--- src/rtl/srsc_frame_sequencer.sv ---
// Frame sequencer for the SRSC datapath: a priming frame feeds A estimation, then recovery frames run with a double-buffered A.
// Latency: no latency on pixel data; status pulses appear one cycle after their triggering event.
// Backpressure: o_pix_ready is low outside PRIME/RUN, and it is held low while A is missing (WAIT_A) and during DRAIN.
module srsc_frame_sequencer #(
  parameter int         IMG_W     = 512,
  parameter int         IMG_H     = 512,
  parameter logic [7:0] A_DEFAULT = 8'd255
) (
  input  logic       clk,
  input  logic       rst,
  input  logic       i_start,
  input  logic       i_stop,
  input  logic       i_pix_valid,
  output logic       o_pix_ready,
  input  logic [7:0] i_ale_r,
  input  logic [7:0] i_ale_g,
  input  logic [7:0] i_ale_b,
  input  logic       i_ale_valid,
  input  logic       i_srsc_valid,
  output logic [7:0] o_a_r,
  output logic [7:0] o_a_g,
  output logic [7:0] o_a_b,
  output logic       o_ale_in_valid,
  output logic       o_frame_start,
  output logic       o_frame_done,
  output logic       o_a_stale,
  output logic       o_done,
  output logic       o_busy
);

  localparam int CW    = (IMG_W > 1) ? $clog2(IMG_W) : 1;
  localparam int RW    = (IMG_H > 1) ? $clog2(IMG_H) : 1;
  localparam int TOTAL = IMG_W * IMG_H;
  localparam int OW    = (TOTAL > 1) ? $clog2(TOTAL) : 1;

  localparam logic [CW-1:0] COL_LAST = CW'(IMG_W - 1);
  localparam logic [RW-1:0] ROW_LAST = RW'(IMG_H - 1);
  localparam logic [OW-1:0] OUT_LAST = OW'(TOTAL - 1);

  localparam logic [2:0] S_IDLE   = 3'd0;
  localparam logic [2:0] S_PRIME  = 3'd1;
  localparam logic [2:0] S_WAIT_A = 3'd2;
  localparam logic [2:0] S_RUN    = 3'd3;
  localparam logic [2:0] S_DRAIN  = 3'd4;

  logic [2:0]    state;
  logic [2:0]    state_nxt;
  logic [CW-1:0] col;
  logic [RW-1:0] row;
  logic [OW-1:0] out_cnt;
  logic [7:0]    shadow_r;
  logic [7:0]    shadow_g;
  logic [7:0]    shadow_b;
  logic          shadow_v;
  logic          stop_q;

  logic accept;
  logic fe;
  logic a_avail;
  logic counting;
  logic out_wrap;
  logic start_run;
  logic swap;
  logic stale_evt;
  logic done_evt;

  // Status outputs are pure decodes of the registered state.
  assign o_pix_ready    = (state == S_PRIME) || (state == S_RUN);
  assign o_ale_in_valid = (state == S_RUN) || (state == S_DRAIN);
  assign o_busy         = (state != S_IDLE);

  assign accept    = i_pix_valid && o_pix_ready;
  assign fe        = accept && (col == COL_LAST) && (row == ROW_LAST);
  assign a_avail   = shadow_v || i_ale_valid;
  assign counting  = (state == S_RUN) || (state == S_DRAIN);
  assign out_wrap  = counting && i_srsc_valid && (out_cnt == OUT_LAST);
  assign start_run = (state == S_IDLE) && i_start;

  // Next state plus the frame-boundary decisions: A swap, stale-A report, drain completion.
  always_comb begin
    state_nxt = state;
    swap      = 1'b0;
    stale_evt = 1'b0;
    done_evt  = 1'b0;
    case (state)
      S_IDLE: begin
        if (i_start) state_nxt = S_PRIME;
      end
      S_PRIME: begin
        if (fe) begin
          if (a_avail) begin
            swap      = 1'b1;
            state_nxt = S_RUN;
          end else begin
            state_nxt = S_WAIT_A;
          end
        end
      end
      S_WAIT_A: begin
        if (i_ale_valid) begin
          swap      = 1'b1;
          state_nxt = S_RUN;
        end
      end
      S_RUN: begin
        if (fe) begin
          if (a_avail) swap = 1'b1;
          else         stale_evt = 1'b1;
          if (stop_q || i_stop) state_nxt = S_DRAIN;
        end
      end
      S_DRAIN: begin
        // A zero count here means every output of the last frame has already arrived.
        if (out_wrap || (out_cnt == '0)) begin
          done_evt  = 1'b1;
          state_nxt = S_IDLE;
        end
      end
      default: state_nxt = S_IDLE;
    endcase
  end

  // State register.
  always_ff @(posedge clk) begin
    if (rst) state <= S_IDLE;
    else     state <= state_nxt;
  end

  // Input raster position; col wraps into row, both wrap at frame end.
  always_ff @(posedge clk) begin
    if (rst || start_run) begin
      col <= '0;
      row <= '0;
    end else if (accept) begin
      if (col == COL_LAST) begin
        col <= '0;
        row <= (row == ROW_LAST) ? '0 : row + RW'(1);
      end else begin
        col <= col + CW'(1);
      end
    end
  end

  // Shadow A and stop latch; a swap consumes the shadow even when a new strobe lands on it.
  always_ff @(posedge clk) begin
    if (rst) begin
      shadow_r <= '0;
      shadow_g <= '0;
      shadow_b <= '0;
      shadow_v <= 1'b0;
      stop_q   <= 1'b0;
    end else if (state == S_IDLE) begin
      if (i_start) begin
        shadow_v <= 1'b0;
        stop_q   <= 1'b0;
      end
    end else begin
      if (i_ale_valid) begin
        shadow_r <= i_ale_r;
        shadow_g <= i_ale_g;
        shadow_b <= i_ale_b;
      end
      shadow_v <= swap ? 1'b0 : (i_ale_valid ? 1'b1 : shadow_v);
      if (i_stop && (state != S_DRAIN)) stop_q <= 1'b1;
    end
  end

  // Active A only changes on a swap, so it is constant over every pixel of a frame.
  always_ff @(posedge clk) begin
    if (rst) begin
      o_a_r <= A_DEFAULT;
      o_a_g <= A_DEFAULT;
      o_a_b <= A_DEFAULT;
    end else if (swap) begin
      o_a_r <= i_ale_valid ? i_ale_r : shadow_r;
      o_a_g <= i_ale_valid ? i_ale_g : shadow_g;
      o_a_b <= i_ale_valid ? i_ale_b : shadow_b;
    end
  end

  // SRSC output counter; wraps once per frame's worth of recovered pixels.
  always_ff @(posedge clk) begin
    if (rst || start_run || done_evt) begin
      out_cnt <= '0;
    end else if (counting && i_srsc_valid) begin
      out_cnt <= (out_cnt == OUT_LAST) ? '0 : out_cnt + OW'(1);
    end
  end

  // Registered one-cycle event pulses.
  always_ff @(posedge clk) begin
    if (rst) begin
      o_frame_start <= 1'b0;
      o_frame_done  <= 1'b0;
      o_a_stale     <= 1'b0;
      o_done        <= 1'b0;
    end else begin
      o_frame_start <= accept && (col == '0) && (row == '0);
      o_frame_done  <= out_wrap;
      o_a_stale     <= stale_evt;
      o_done        <= done_evt;
    end
  end

endmodule

--- config.mk ---
export PLATFORM = asap7
export DESIGN_NAME = srsc_frame_sequencer
export DESIGN_NICKNAME = d
export VERILOG_FILES = /design/src/rtl/srsc_frame_sequencer.sv
export SDC_FILE = /design/constraint.sdc
export NUM_CORES = 1
export LEC_CHECK = 0
export ABC_AREA = 1
export BUFFER_PORTS_ARGS = -buffer_cell BUFx2_ASAP7_75t_R
export CAP_MARGIN = 0
export CORE_MARGIN = 1
export CORE_UTILIZATION = 47
export CORNER = WC
export CTS_BUF_LIST = BUFx8_ASAP7_75t_R
export CTS_CLUSTER_DIAMETER = 10
export DETAILED_ROUTE_END_ITERATION = 12
export PLACE_DENSITY = 0.68
export SLEW_MARGIN = 10
export SYNTH_ARGS = -nofsm -noshare
export SYNTH_HDL_FRONTEND = slang
export SYNTH_SLANG_ARGS = --single-unit
--- constraint.sdc ---
# times in ps, capacitances in fF
create_clock -name clk -period 1330 [get_ports clk]
set_input_delay 133 -clock clk [delete_from_list [all_inputs] [get_ports clk]]
set_output_delay 133 -clock clk [all_outputs]
set_load 0.5 [all_outputs]
After elaboration in Yosys (flattened, before gate mapping)
Cells that the tools add are included.
{ "totals": {"reg_bits": 93, "in_bits": 31, "word_cells": 91} }
{ "op_classes": {"add_sub_neg": 3, "eq_ne": 14, "n_mux": 27, "bitwise": 2, "reduce_logical": 29} }
{ "ops": {"columns": ["op", "count"], "rows": [
  ["two-way mux 8 bit", 3],
  ["adder 18 x 1 -> 18 bit (second input constant)", 1],
  ["adder 9 x 1 -> 9 bit (second input constant)", 2],
  ["== test 18 bit (second input constant)", 1],
  ["== test 9 bit (second input constant)", 2],
  ["zero test 18 bit", 1],
  ["zero test 9 bit", 2],
  ["two-way mux 18 bit", 1],
  ["two-way mux 3 bit", 6],
  ["two-way mux 9 bit", 2],
  ["case mux 3 bit (5 select lines)", 1],
  ["two-way mux 1 bit", 13],
  ["logical AND 1 bit", 9],
  ["inequality test 2 bit (second input constant)", 4],
  ["logical OR 1 bit", 7],
  ["== test 3 x 2 -> 1 bit (second input constant)", 2],
  ["AND reduction 2 bit", 3],
  ["AND reduction 6 bit", 1],
  ["nonzero test 3 bit", 2],
  ["inequality test 2 x 1 -> 1 bit (second input constant)", 2],
  ["== test 3 x 1 -> 1 bit (second input constant)", 1],
  ["== test 3 bit (second input constant)", 1],
  ["zero test 3 bit", 1],
  ["inequality test 3 bit (second input constant)", 1],
  ["other kinds (5)", 6]
]} }

Logic depth before layout (Yosys ltp)
Gate-level depths: netlist of run 1.
{ "depth": {"word_depth": 9, "depth_mapped": 11, "ltp_nobuf": 9} }

Worst setup path before layout of run 1
Ideal clock, no wire load.
{ "synth_path": {"path_type": "flip-flop to flip-flop", "start": "register state[2]", "end": "register out_cnt[14]", "setup_ps": 30.0, "t_arrival_ps": 465.8, "setup_slack_ps": 834.2, "stages_incl_launch_ff": 11, "path_cell_list": "DFFHQNx1 > INVx1 > NOR3x1 > OAI21x1 > NOR2x2 > INVx3 > OAI21x1 > NAND2x2 > NAND2x2 > BUFx12f > AOI21x1"} }
{ "synth_via": {"elab_chain_cells": 8, "elab_cells_between_ends": 12, "cone_classes": "2 x eq/ne; 2 x mux; 8 x reduce/logical"} }
{ "synth_lines": {"columns": ["element", "line_no", "rtl"], "rows": [
  ["start: declaration", "46", "logic [2:0] state;"],
  ["start signal: assignment", "126", "else state <= state_nxt;"],
  ["== test 3 x 2 -> 1 bit or == test 3 bit (tied branches)", "75, 85", null],
  ["logical OR 1 bit", "75", "assign counting = (state == S_RUN) || (state == S_DRAIN);"],
  ["logical AND 1 bit", "76, 185", null],
  ["logical AND 1 bit", "76", "assign out_wrap = counting && i_srsc_valid && (out_cnt == OUT_LAST);"],
  ["logical OR 1 bit", "114", "if (out_wrap || (out_cnt == '0)) begin"],
  ["two-way mux 1 bit", "114", null],
  ["two-way mux 1 bit", "85", "case (state)"],
  ["logical OR 1 bit", "183", "if (rst || start_run || done_evt) begin"],
  ["end signal: assignment", "186", "out_cnt <= (out_cnt == OUT_LAST) ? '0 : out_cnt + OW'(1);"],
  ["end: declaration", "50", "logic [OW-1:0] out_cnt;"]
]} }
Parallel ways exist; a longest one is shown, timed or not.
A chain may end at the register's enable or synchronous reset.

Final worst setup path of run 1
{ "layout_path": {"start": "register state[0]", "end": "register out_cnt[11]"} }
Same word-level chain as after synthesis.

==> flow_summary_export.csv, run 1 <==
group,metric,value,unit
synthesis,postSynth.topFlopCell,"DFFHQNx1",
run_status,run_status,"completed",
floorplan,start_util,0.484,
timing,clock-skew-final,5.67,ps
clock_tree,clk_path_buf_depth,2,
route,drt-pass1-iter-count,3,
global_routing,grt_pass1_wl,1930,um
route,vias,4493,
timing,period_needed,670,ps
finish,final_layout_size_suffix_gt1_frac,0.210,
finish,diodes_inserted,0,
flow_run,timing.max_cap.violations,0,
synthesis,synth-warning-count,1,
synthesis,syn_area_per_cell,0.128,um2
timing,achievable-frequency,1490,MHz
min_path,holdCritPathClass,"flop to flop",
clock_tree,cts_made_buffers,9,
setup_path,worstPathMaxFanout,28,
min_path,min-delay-start,"row[7]",
timing,worst_pin_slew,263,ps
min_path,worst_hold_path.endpoint,"row[7]",
place,place_hpwl,857,um
timing,relSlewSlack,0.177,
synthesis,synth-seq-cells,93,
timing,timing_hold_violations_final,0,
setup_path,critPathLaunchType,"flop",
setup_path,rrSetupSlack,660,ps
timing,layout_worst_path_cycle_share,0.504,
finish,layout.nets,625,
clock_tree,worstSkewPairLatency,79,ps
route,routed_wl,1150,um
clock_tree,ctsHoldBuffers,0,
synthesis,synthesis.instances,545,
floorplan,fp.dieArea,201,um2
clock_tree,tritoncts,"built",
setup_path,regToRegStartpoint,"state[0]",
clock_tree,postCtsSetupBuffers,0,
clock_tree,post_cts.resized_instances,0,
synthesis,async_flop_share,0,
clock_tree,htree_num_levels,3,
setup_path,cp-end-kind,"flop",
pwr,vdd_ir_drop_max,0.919,mV
pwr,cellPowerDensity,2650,nW/um2
pwr,power_leakage,896,nW
synthesis,synth_sequential_area_ratio,0.388,
route,antenna_left,0,
route,post-route-drc-count,0,
finish,fillerInstances,788,
synthesis,cell_area_after_technology_mapping,69.9,um2
setup_path,worstSetupPathType,"flop to flop",
setup_path,critPathArrivalTime,737,ps
clock_tree,clk_root_buffer_cell,"BUFx8",
timing,setup-tns-final,0,ps
timing,grt_setup_unrepaired,"false",
clock_tree,worst_path_clk_slew,27,ps
setup_path,crit-reg2reg-capture,"out_cnt[11]",
floorplan,core-area,144,um2
setup_path,timing.critical_path.required,1397,ps
clock_tree,cts_sinks,93,
min_path,hold_depth,1,
floorplan,dieHeight,14.2,um
setup_path,reg2regPathDepth,7,
place,gpl.final_weighted_congestion,0.532,
floorplan,io_pins,62,
synthesis,synthesis.nets,576,
global_routing,grtUsageTotal,0.0745,
global_routing,globalRouteOverflowTotal,0,
global_routing,grt_start_max_net_pins,50,
floorplan,chipWidth,14.2,um
route,avgRoutedWirePerCell,1.68,um
pwr,total_power,0.000205,W
route,route.detailed.vias_per_inst,6.54,
finish,areaGrowthSynthToFinish,10.5,%
floorplan,placementRows,44,
timing,report.final.setup_viol,0,
synthesis,synth.lib_cells_used.distinct,30,
timing,pins_over_their_slew_limit,0,
route,first_iter_violations,104,
place,placement.io_buffers,61,
global_routing,via_count_of_the_first_global_routing_pass,4380,
## placed cells by master (no fill, tap or decap), drive strengths merged
cell and instances:
NAND3 14, OAI21 33, AOI211 2, XOR2 4, AOI22 2, XNOR2 1
OR2 1, AO21 58, OR3 5, OA21 6, NAND2 38, NOR2 67
AND5 1, AOI21 59, AND3 20, AO32 1, DFFHQN 93, AND4 10
INV 82, NOR3 12, AND2 13, OA211 2, BUF 75
## critical path: stages (launching register included)
cell      delay (ps)
DFFHQNx1         128
NAND2x2           36
NOR2x1            19
BUFx2             90
AO21x1            67
INVx1            100
NAND2x2          154
NOR3x1            58
## per-layer routing
metal / vias up / track usage / wire length [um]
M1: 1875 / - / -
M5: 0 / 0.0282 / 38
M6: 0 / 0 / 0
M3: 164 / 0.142 / 535
M4: 35 / 0.0237 / 90
M7: - / 0 / 0
M2: 2419 / 0.171 / 488
## power breakdown
part / internal, W / leakage (nW) / switching [W] / total, W
Clock: 0.0000202 / 39.6 / 0.0000238 / 0.0000440
Combinational: 0.0000256 / 596 / 0.0000401 / 0.0000662
Sequential: 0.0000879 / 261 / 0.00000640 / 0.0000946
## cells by family after synthesis
group / share of synthesized area
AND/OR/NAND/NOR: 0.271
AO/OA/AOI/OAI: 0.249
buffers and inverters: 0.0804
flip-flops: 0.388
XOR/XNOR: 0.0115
## registers in the layout (all words and copies together), names as in the netlist
register       cells
out_cnt           18
col                9
row                9
o_a_b              8
o_a_g              8
o_a_r              8
shadow_b           8
shadow_g           8
shadow_r           8
state              3
o_a_stale          1
o_done             1
o_frame_done       1
o_frame_start      1
shadow_v           1
stop_q             1
## cells in the mapped netlist, types with 5 or more instances
cell type / count / area [um2]
OAI21x1: 33 / 3.85
INVx1: 74 / 3.24
BUFx2: 26 / 1.90
AND3x1: 20 / 1.75
AND2x2: 13 / 1.14
OA21x2: 6 / 0.612
AO21x1: 58 / 5.07
OR3x1: 5 / 0.437
AOI21x1: 59 / 6.88
DFFHQNx1: 93 / 27.1
AND4x1: 7 / 0.714
NOR2x1: 63 / 5.51
NOR3x1: 8 / 1.28
NAND2x1: 35 / 3.06
NAND3x1: 14 / 2.25
## metrics by stage
step                worst slack (ps)   util  instance area [um2]  cells  hold WS, ps
floorplan                        834      -                 69.9    545         86.1
global placement                 680  0.519                 75.0    671         90.6
detailed placement               663  0.519                 75.0    671         92.5
CTS                              657  0.535                 77.2    687         90.9
global route                     623  0.535                 77.2    687         90.3
finish                           660  0.535                 77.2    687         92.1
## worst max path at each step
| stage | slack, ps | to | start |
|---|---|---|---|
| 2_1_floorplan | 834 | out_cnt[14] | state[2] |
| 3_3_place_gp | 680 | out_cnt[11] | state[0] |
| 3_5_place_dp | 663 | out_cnt[11] | state[0] |
| 4_1_cts | 657 | out_cnt[11] | state[0] |
| 5_1_grt | 623 | out_cnt[11] | state[0] |
| 6_report | 660 | out_cnt[11] | state[0] |
## final cells by class
type,count,area [um2],share of cell area
multi-input combinational,349,37.1,0.481
sequential,93,27.1,0.351
timing repair buffer,66,4.84,0.0627
inverter,75,3.34,0.0433
tap,88,2.57,0.0333
clock buffer,9,1.57,0.0204
clock inverter,7,0.612,0.00794
Power figures use the tool's default switching activity.
==> inputs of run 2 (changes only) <==
--- a/config.mk
+++ b/config.mk
@@ -5,7 +5,7 @@
 export SDC_FILE = /design/constraint.sdc
 export NUM_CORES = 1
 export LEC_CHECK = 0
-export ABC_AREA = 1
+export ABC_AREA = 0
 export BUFFER_PORTS_ARGS = -buffer_cell BUFx2_ASAP7_75t_R
 export CAP_MARGIN = 0
 export CORE_MARGIN = 1
@@ -14,7 +14,7 @@
 export CTS_BUF_LIST = BUFx8_ASAP7_75t_R
 export CTS_CLUSTER_DIAMETER = 10
 export DETAILED_ROUTE_END_ITERATION = 12
-export PLACE_DENSITY = 0.68
+export PLACE_DENSITY = 0.71
 export SLEW_MARGIN = 10
 export SYNTH_ARGS = -nofsm -noshare
 export SYNTH_HDL_FRONTEND = slang
==> constraint.sdc (replaced) <==
# times in ps, capacitances in fF
create_clock -name clk -period 580 [get_ports clk]
set_input_delay 58 -clock clk [delete_from_list [all_inputs] [get_ports clk]]
set_output_delay 58 -clock clk [all_outputs]
set_load 0.5 [all_outputs]
==> run 2 against run 1 <==
Compared with the run above: critical path depth decreased by 3; via count down 3.7%; sequential cell count unchanged; register-to-register slack worse by 610 ps; clock-buffer cell count is 2 higher; critical endpoint is now o_busy.
==> flow_summary_export.csv, run 2 <==
group,metric,value,unit
synthesis,dominant_combinational_cell_family_by_area_after_synthesis,"simple AND/OR/NAND/NOR gates",
finish,fillerInstances,746,
setup_path,rrSetupSlack,54,ps
synthesis,cell_area_after_technology_mapping,65.9,um2
timing,layout_worst_path_cycle_share,0.907,
floorplan,chipWidth,13.8,um
finish,regs_by_ff_count,"out_cnt x18, col x9, row x9",
synthesis,synth_top_cells_by_count,"DFFHQNx1 (93), NAND2x1 (60), AO21x1 (53)",
timing,setup-tns-final,0,ps
clock_tree,htree_num_levels,3,
place,gpl.final_weighted_congestion,0.541,
finish,final_layout_size_suffix_gt1_frac,0.335,
floorplan,start_util,0.483,
route,post-route-drc-count,0,
setup_path,timing.critical_path.required,522,ps
synthesis,synthesis.instances,530,
finish,register_area,27.1,um2
finish,layout.nets,594,
place,total_placed_cells_including_tap_cells,638,
finish,stdcell_count,654,
setup_path,worstSetupPathType,"flop to output pin",
pwr,internal_power,0.000244,W
finish,largest_reg_flops,18,
floorplan,core-area,137,um2
timing,pins_over_their_slew_limit,0,
global_routing,globalRouteOverflowTotal,0,
synthesis,largest_cells_by_area_after_synthesis,"DFFHQNx1 (41%), NAND2x1 (8.0%), AO21x1 (7.0%)",
global_routing,grt_start_max_net_pins,51,
timing,achievable-frequency,1900,MHz
clock_tree,postCtsSetupBuffers,0,
timing,relSlewSlack,0.290,
synthesis,syn_area_per_cell,0.124,um2
clock_tree,clk_root_buffer_cell,"BUFx8",
pwr,power_leakage,938,nW
pwr,p_switching,0.0000842,W
pwr,power_switching_share,0.256,
finish,most-common-layout-cells,"DFFHQNx1 (93), BUFx2 (73), NAND2x1 (60)",
finish,areaGrowthSynthToFinish,9.84,%
timing,report.final.setup_viol,0,
place,place_hpwl,780,um
synthesis,synth-warning-count,1,
setup_path,regToRegStartpoint,"col[7]",
pwr,pwr-share-seq,0.526,
min_path,hold_depth,2,
clock_tree,cts_made_buffers,9,
synthesis,post_synth_xor_area_fraction,0.0413,
route,avgRoutedWirePerCell,1.69,um
global_routing,grtUsageTotal,0.0729,
timing,worst_pin_slew,227,ps
finish,leading_cell_type_in_the_layout_fill_and_taps_excluded,"DFFHQNx1",
pwr,p_clk_frac,0.320,
min_path,holdCritPathClass,"primary input to flop",
route,antenna_left,0,
global_routing,grt_pass1_wl,1860,um
pwr,p_comb_frac,0.154,
synthesis,synth.lib_cells_used.distinct,26,
finish,finish.instance_area,72.4,um2
timing,clock-skew-final,5.13,ps
synthesis,async_flop_share,0,
setup_path,worstPathCellList,"AND3x1 -> BUFx3 -> INVx1 -> BUFx2",
synthesis,yosys.area_share.simple,0.297,
place,placed_area,70.1,um2
setup_path,cp-startpoint,"state[0]",
clock_tree,clk_path_buf_depth,2,
synthesis,synthesis.nets,561,
pwr,cellPowerDensity,4550,nW/um2
setup_path,reg2regPathDepth,7,
floorplan,io_pins,62,
clock_tree,cts_sinks,93,
min_path,min-delay-start,"i_stop",
synthesis,postSynth.topFlopCell,"DFFHQNx1",
place,placement.io_buffers,61,
setup_path,crit-reg2reg-capture,"o_a_g[6]",
route,drt-pass1-iter-count,3,
synthesis,adder_cell_share_of_the_synthesized_area,0,
route,first_iter_violations,92,
route,vias,4329,
min_path,worst_hold_path.endpoint,"stop_q",
setup_path,cp-end-kind,"output pin",
clock_tree,post_cts.resized_instances,0,
setup_path,cpPeakStageDelay,129,ps
finish,diodes_inserted,0,
synthesis,synth_sequential_area_ratio,0.411,
run_status,run_status,"completed",
finish,registers.top_by_ff_count,"out_cnt",
floorplan,fp.dieArea,192,um2
pwr,vdd_ir_drop_max,1.96,mV
synthesis,synth_compound_area_frac,0.154,
synthesis,netlist.area_leader.share,0.411,
route,routed_wl,1110,um
setup_path,critPathLaunchType,"flop",
timing,grt_setup_unrepaired,"false",
setup_path,timing.critical_path.slowest_stage_cell,"DFFHQNx1",
floorplan,dieHeight,13.8,um
timing,timing_hold_violations_final,0,
clock_tree,worstSkewPairLatency,79,ps
timing,period_needed,526,ps
route,route.detailed.vias_per_inst,6.62,
clock_tree,ctsHoldBuffers,0,
global_routing,via_count_of_the_first_global_routing_pass,4187,
synthesis,synth-seq-cells,93,
clock_tree,worst_path_clk_slew,27,ps
setup_path,worstPathMaxFanout,50,
finish,multiInputGateArea,32.5,um2
setup_path,critPathArrivalTime,468,ps
clock_tree,tritoncts,"built",
flow_run,timing.max_cap.violations,0,
synthesis,yosysMostFrequentCell,"DFFHQNx1",
synthesis,post-synth-top-area-cell,"DFFHQNx1",
floorplan,placementRows,43,
run 2: cell types whose count changed after synthesis, sizes merged, moves of 13 or more:
cell,delta
OA211,+26
NOR2,-39
OR2,+30
NAND2,+22
NAND3,-14
OR4,+16
BUF,+29
INV,-28
AOI21,-57
OR3,+13
OAI21,-21
run 2: worst max-delay path by stage:
stage / endpoint / slack, ps
5_1_grt: o_busy / 37
4_1_cts: o_a_r[5] / 56
3_3_place_gp: o_a_b[7] / 65
6_report: o_busy / 54
3_5_place_dp: o_a_r[5] / 59
2_1_floorplan: out_cnt[5] / 79
run 2: final cells by class:
type                    instances  area share
repair buffers                 79      0.0823
well taps                      86      0.0346
clock inverters                 5     0.00564
multi-input cells             333       0.448
inverters                      47      0.0284
clock buffers                  11      0.0266
flip-flops and latches         93       0.374
run 2: logic make-up after synthesis:
kind of cell,count (synthesis)
XOR/XNOR,17
AND/OR/NAND/NOR,216
buffers and inverters,104
flip-flops,93
AO/OA/AOI/OAI,100
run 2: worst max-delay path: cells and delay by family, from the launching register on:
family | cells | cell delay [ps]
buf+inv | 3 | 186
flops | 1 | 129
simple gates | 1 | 64
run 2: stage by stage:
step                utilization  hold WS (ps)  total power [W]  worst slack [ps]
detailed placement        0.513          99.0         0.000229              58.7
finish                    0.530          18.0         0.000329              53.9
CTS                       0.530          17.5         0.000331              55.6
global placement          0.513          97.4         0.000228              64.9
global route              0.530          15.5         0.000339              36.7
floorplan                     -          91.4         0.000229              79.3
run 2: routing by layer:
| layer | vias up | track usage | wire length, um |
|---|---|---|---|
| M1 | 1815 | - | - |
| M2 | 2306 | 0.172 | 483 |
| M3 | 171 | 0.136 | 513 |
| M4 | 37 | 0.0295 | 79 |
| M5 | 0 | 0.0198 | 28 |
| M6 | 0 | 0 | 0 |
| M7 | - | 0 | 0 |
run 2: power groups by stage:
stage | Sequential, W | Clock [W] | Combinational, W
3_3_place_gp | 0.000178 | 0 | 0.0000501
6_report | 0.000173 | 0.000105 | 0.0000507
2_1_floorplan | 0.000177 | 0 | 0.0000523
3_5_place_dp | 0.000179 | 0 | 0.0000504
5_1_grt | 0.000174 | 0.000111 | 0.0000540
4_1_cts | 0.000173 | 0.000107 | 0.0000508
==> inputs of run 3 (changes only) <==
--- a/config.mk
+++ b/config.mk
@@ -9,12 +9,12 @@
 export BUFFER_PORTS_ARGS = -buffer_cell BUFx2_ASAP7_75t_R
 export CAP_MARGIN = 0
 export CORE_MARGIN = 1
-export CORE_UTILIZATION = 47
+export CORE_UTILIZATION = 45
 export CORNER = WC
 export CTS_BUF_LIST = BUFx8_ASAP7_75t_R
 export CTS_CLUSTER_DIAMETER = 10
 export DETAILED_ROUTE_END_ITERATION = 12
-export PLACE_DENSITY = 0.71
+export PLACE_DENSITY = 0.68
 export SLEW_MARGIN = 10
 export SYNTH_ARGS = -nofsm -noshare
 export SYNTH_HDL_FRONTEND = slang
==> run 3 against run 2 <==
Compared with the run above: core utilization down 2.9 points; wire length increased by 2.3%; non-clock buffer count down 7; sequential share of layout area is 0.37 points higher; die area up 3.8%; global-route usage is 0.16 points lower; critical path depth increased by 3; final area down 0.97%; critical path type is now flop to flop; critical endpoint is now o_a_b[3]; largest cell class unchanged.
==> flow_summary_export.csv, run 3 (same netlist as run 2, synthesis figures left out) <==
group,metric,value,unit
pwr,p_switching,0.0000824,W
global_routing,via_count_of_the_first_global_routing_pass,4132,
timing,pins_over_their_slew_limit,0,
route,vias,4362,
clock_tree,post_cts.resized_instances,0,
route,routed_wl,1130,um
global_routing,grt_pass1_wl,1840,um
clock_tree,postCtsSetupBuffers,0,
pwr,total_power,0.000322,W
clock_tree,cts_sinks,93,
timing,clock-skew-final,5.30,ps
route,route.detailed.vias_per_inst,6.72,
timing,relSlewSlack,0.297,
timing,grt_setup_unrepaired,"false",
min_path,holdCritPathClass,"primary input to flop",
floorplan,fp.dieArea,199,um2
finish,leading_cell_type_in_the_layout_fill_and_taps_excluded,"DFFHQNx1",
timing,period_needed,529,ps
finish,regs_by_ff_count,"out_cnt x18, col x9, row x9",
clock_tree,htree_num_levels,3,
global_routing,grt_start_max_net_pins,51,
setup_path,worstPathCellList,"OR4x1 -> OR4x1 -> OR3x1 -> OA21x2 -> BUFx6f -> OR2x2 -> AO21x1",
floorplan,dieHeight,14.1,um
timing,setup-tns-final,0,ps
place,placement.io_buffers,61,
setup_path,timing.critical_path.required,653,ps
setup_path,timing.critical_path.slowest_stage_cell,"DFFHQNx1",
setup_path,cp_common_cell,"OR4x1",
setup_path,cp-end-kind,"flop",
floorplan,io_pins,62,
finish,final_layout_size_suffix_gt1_frac,0.323,
setup_path,worstSetupEndpoint,"o_a_b[3]",
route,first_iter_violations,97,
pwr,internal_power,0.000239,W
timing,achievable-frequency,1890,MHz
clock_tree,ctsHoldBuffers,0,
finish,areaGrowthSynthToFinish,8.78,%
route,avgRoutedWirePerCell,1.74,um
setup_path,rrSetupSlack,51,ps
clock_tree,tritoncts,"built",
route,drt_m2_wl,484,um
global_routing,globalRouteOverflowTotal,0,
floorplan,chipWidth,14.1,um
pwr,pwr-share-seq,0.538,
clock_tree,clk_path_buf_depth,2,
setup_path,regToRegStartpoint,"col[5]",
pwr,p_comb_frac,0.156,
clock_tree,cts_made_buffers,9,
place,placed_area,69.6,um2
pwr,power_switching_share,0.256,
route,post-route-drc-count,0,
timing,layout_worst_path_cycle_share,0.912,
route,drt-pass1-iter-count,4,
setup_path,critPathLaunchType,"flop",
setup_path,cpPeakStageDelay,105,ps
finish,most-common-layout-cells,"DFFHQNx1 (93), BUFx2 (68), NAND2x1 (60)",
route,dr_wl_m4,99,um
flow_run,timing.max_cap.violations,0,
floorplan,core-area,143,um2
pwr,vdd_ir_drop_max,1.26,mV
global_routing,grtUsageTotal,0.0714,
finish,diodes_inserted,0,
place,place_hpwl,778,um
route,antenna_left,0,
pwr,power_leakage,921,nW
clock_tree,worst_path_clk_slew,27,ps
setup_path,crit-reg2reg-capture,"o_a_b[3]",
setup_path,worstSetupPathType,"flop to flop",
setup_path,critPathArrivalTime,602,ps
place,gpl.final_weighted_congestion,0.548,
finish,finish.instance_area,71.7,um2
place,total_placed_cells_including_tap_cells,633,
timing,timing_hold_violations_final,0,
pwr,cellPowerDensity,4490,nW/um2
floorplan,start_util,0.461,
route,route.m3.wl,513,um
run_status,run_status,"completed",
finish,registers.top_by_ff_count,"out_cnt",
setup_path,reg2regPathDepth,7,
timing,report.final.setup_viol,0,
setup_path,worstPathMaxFanout,26,
floorplan,placementRows,44,
finish,largest_reg_flops,18,
finish,layout.nets,587,
clock_tree,worstSkewPairLatency,79,ps
pwr,p_clk_frac,0.306,
finish,stdcell_count,649,
setup_path,cp-startpoint,"col[5]",
clock_tree,clk_root_buffer_cell,"BUFx8",
timing,worst_pin_slew,225,ps
[run 3: worst min path at each step]
stage | from | endpoint | slack, ps | cells after the start
2_1_floorplan | i_pix_valid | o_frame_start | 91 | 2
6_report | i_stop | stop_q | 17 | 2
3_5_place_dp | stop_q | stop_q | 97 | 2
5_1_grt | i_stop | stop_q | 15 | 2
4_1_cts | i_stop | stop_q | 16 | 2
3_3_place_gp | stop_q | stop_q | 97 | 2
[run 3: power by group through the flow]
| stage | Sequential [W] | Clock, W | Combinational [W] |
|---|---|---|---|
| 6_report | 0.000173 | 0.0000984 | 0.0000504 |
| 3_5_place_dp | 0.000178 | 0 | 0.0000503 |
| 4_1_cts | 0.000173 | 0.0000999 | 0.0000507 |
| 3_3_place_gp | 0.000178 | 0 | 0.0000497 |
| 5_1_grt | 0.000174 | 0.000105 | 0.0000535 |
| 2_1_floorplan | 0.000177 | 0 | 0.0000523 |
[run 3: metal layers]
layer | vias up | part of all wire | track usage
M2 | 2322 | 0.43 | 0.168
M1 | 1801 | - | -
M5 | 0 | 0.029 | 0.0245
M7 | - | 0 | 0
M3 | 202 | 0.45 | 0.131
M4 | 37 | 0.088 | 0.0271
M6 | 0 | 0 | 0
[run 3: cell type report]
| type | count | area [um2] |
|---|---|---|
| Multi-Input combinational cell | 333 | 32.5 |
| Tap cell | 88 | 2.57 |
| Inverter | 47 | 2.06 |
| Timing Repair Buffer | 72 | 5.42 |
| Fill cell | 739 | 71.3 |
| Sequential cell | 93 | 27.1 |
| Clock buffer | 10 | 1.75 |
| Clock inverter | 6 | 0.365 |
[run 3: stage by stage]
stage,setup slack [ps],hold WS [ps],util
finish,51.1,17.4,0.501
global route,34.2,14.5,0.501
CTS,54.2,16.1,0.501
detailed placement,60.9,97.2,0.487
global placement,68.6,97.1,0.487
floorplan,79.3,91.4,-
[run 3: worst max-delay path: cells and delay by family, from the launching register on]
family	cells	cell delay [ps]
flip-flops	1	105
buffers and inverters	1	52
AND/OR/NAND/NOR	4	263
AO/OA/AOI/OAI	2	93
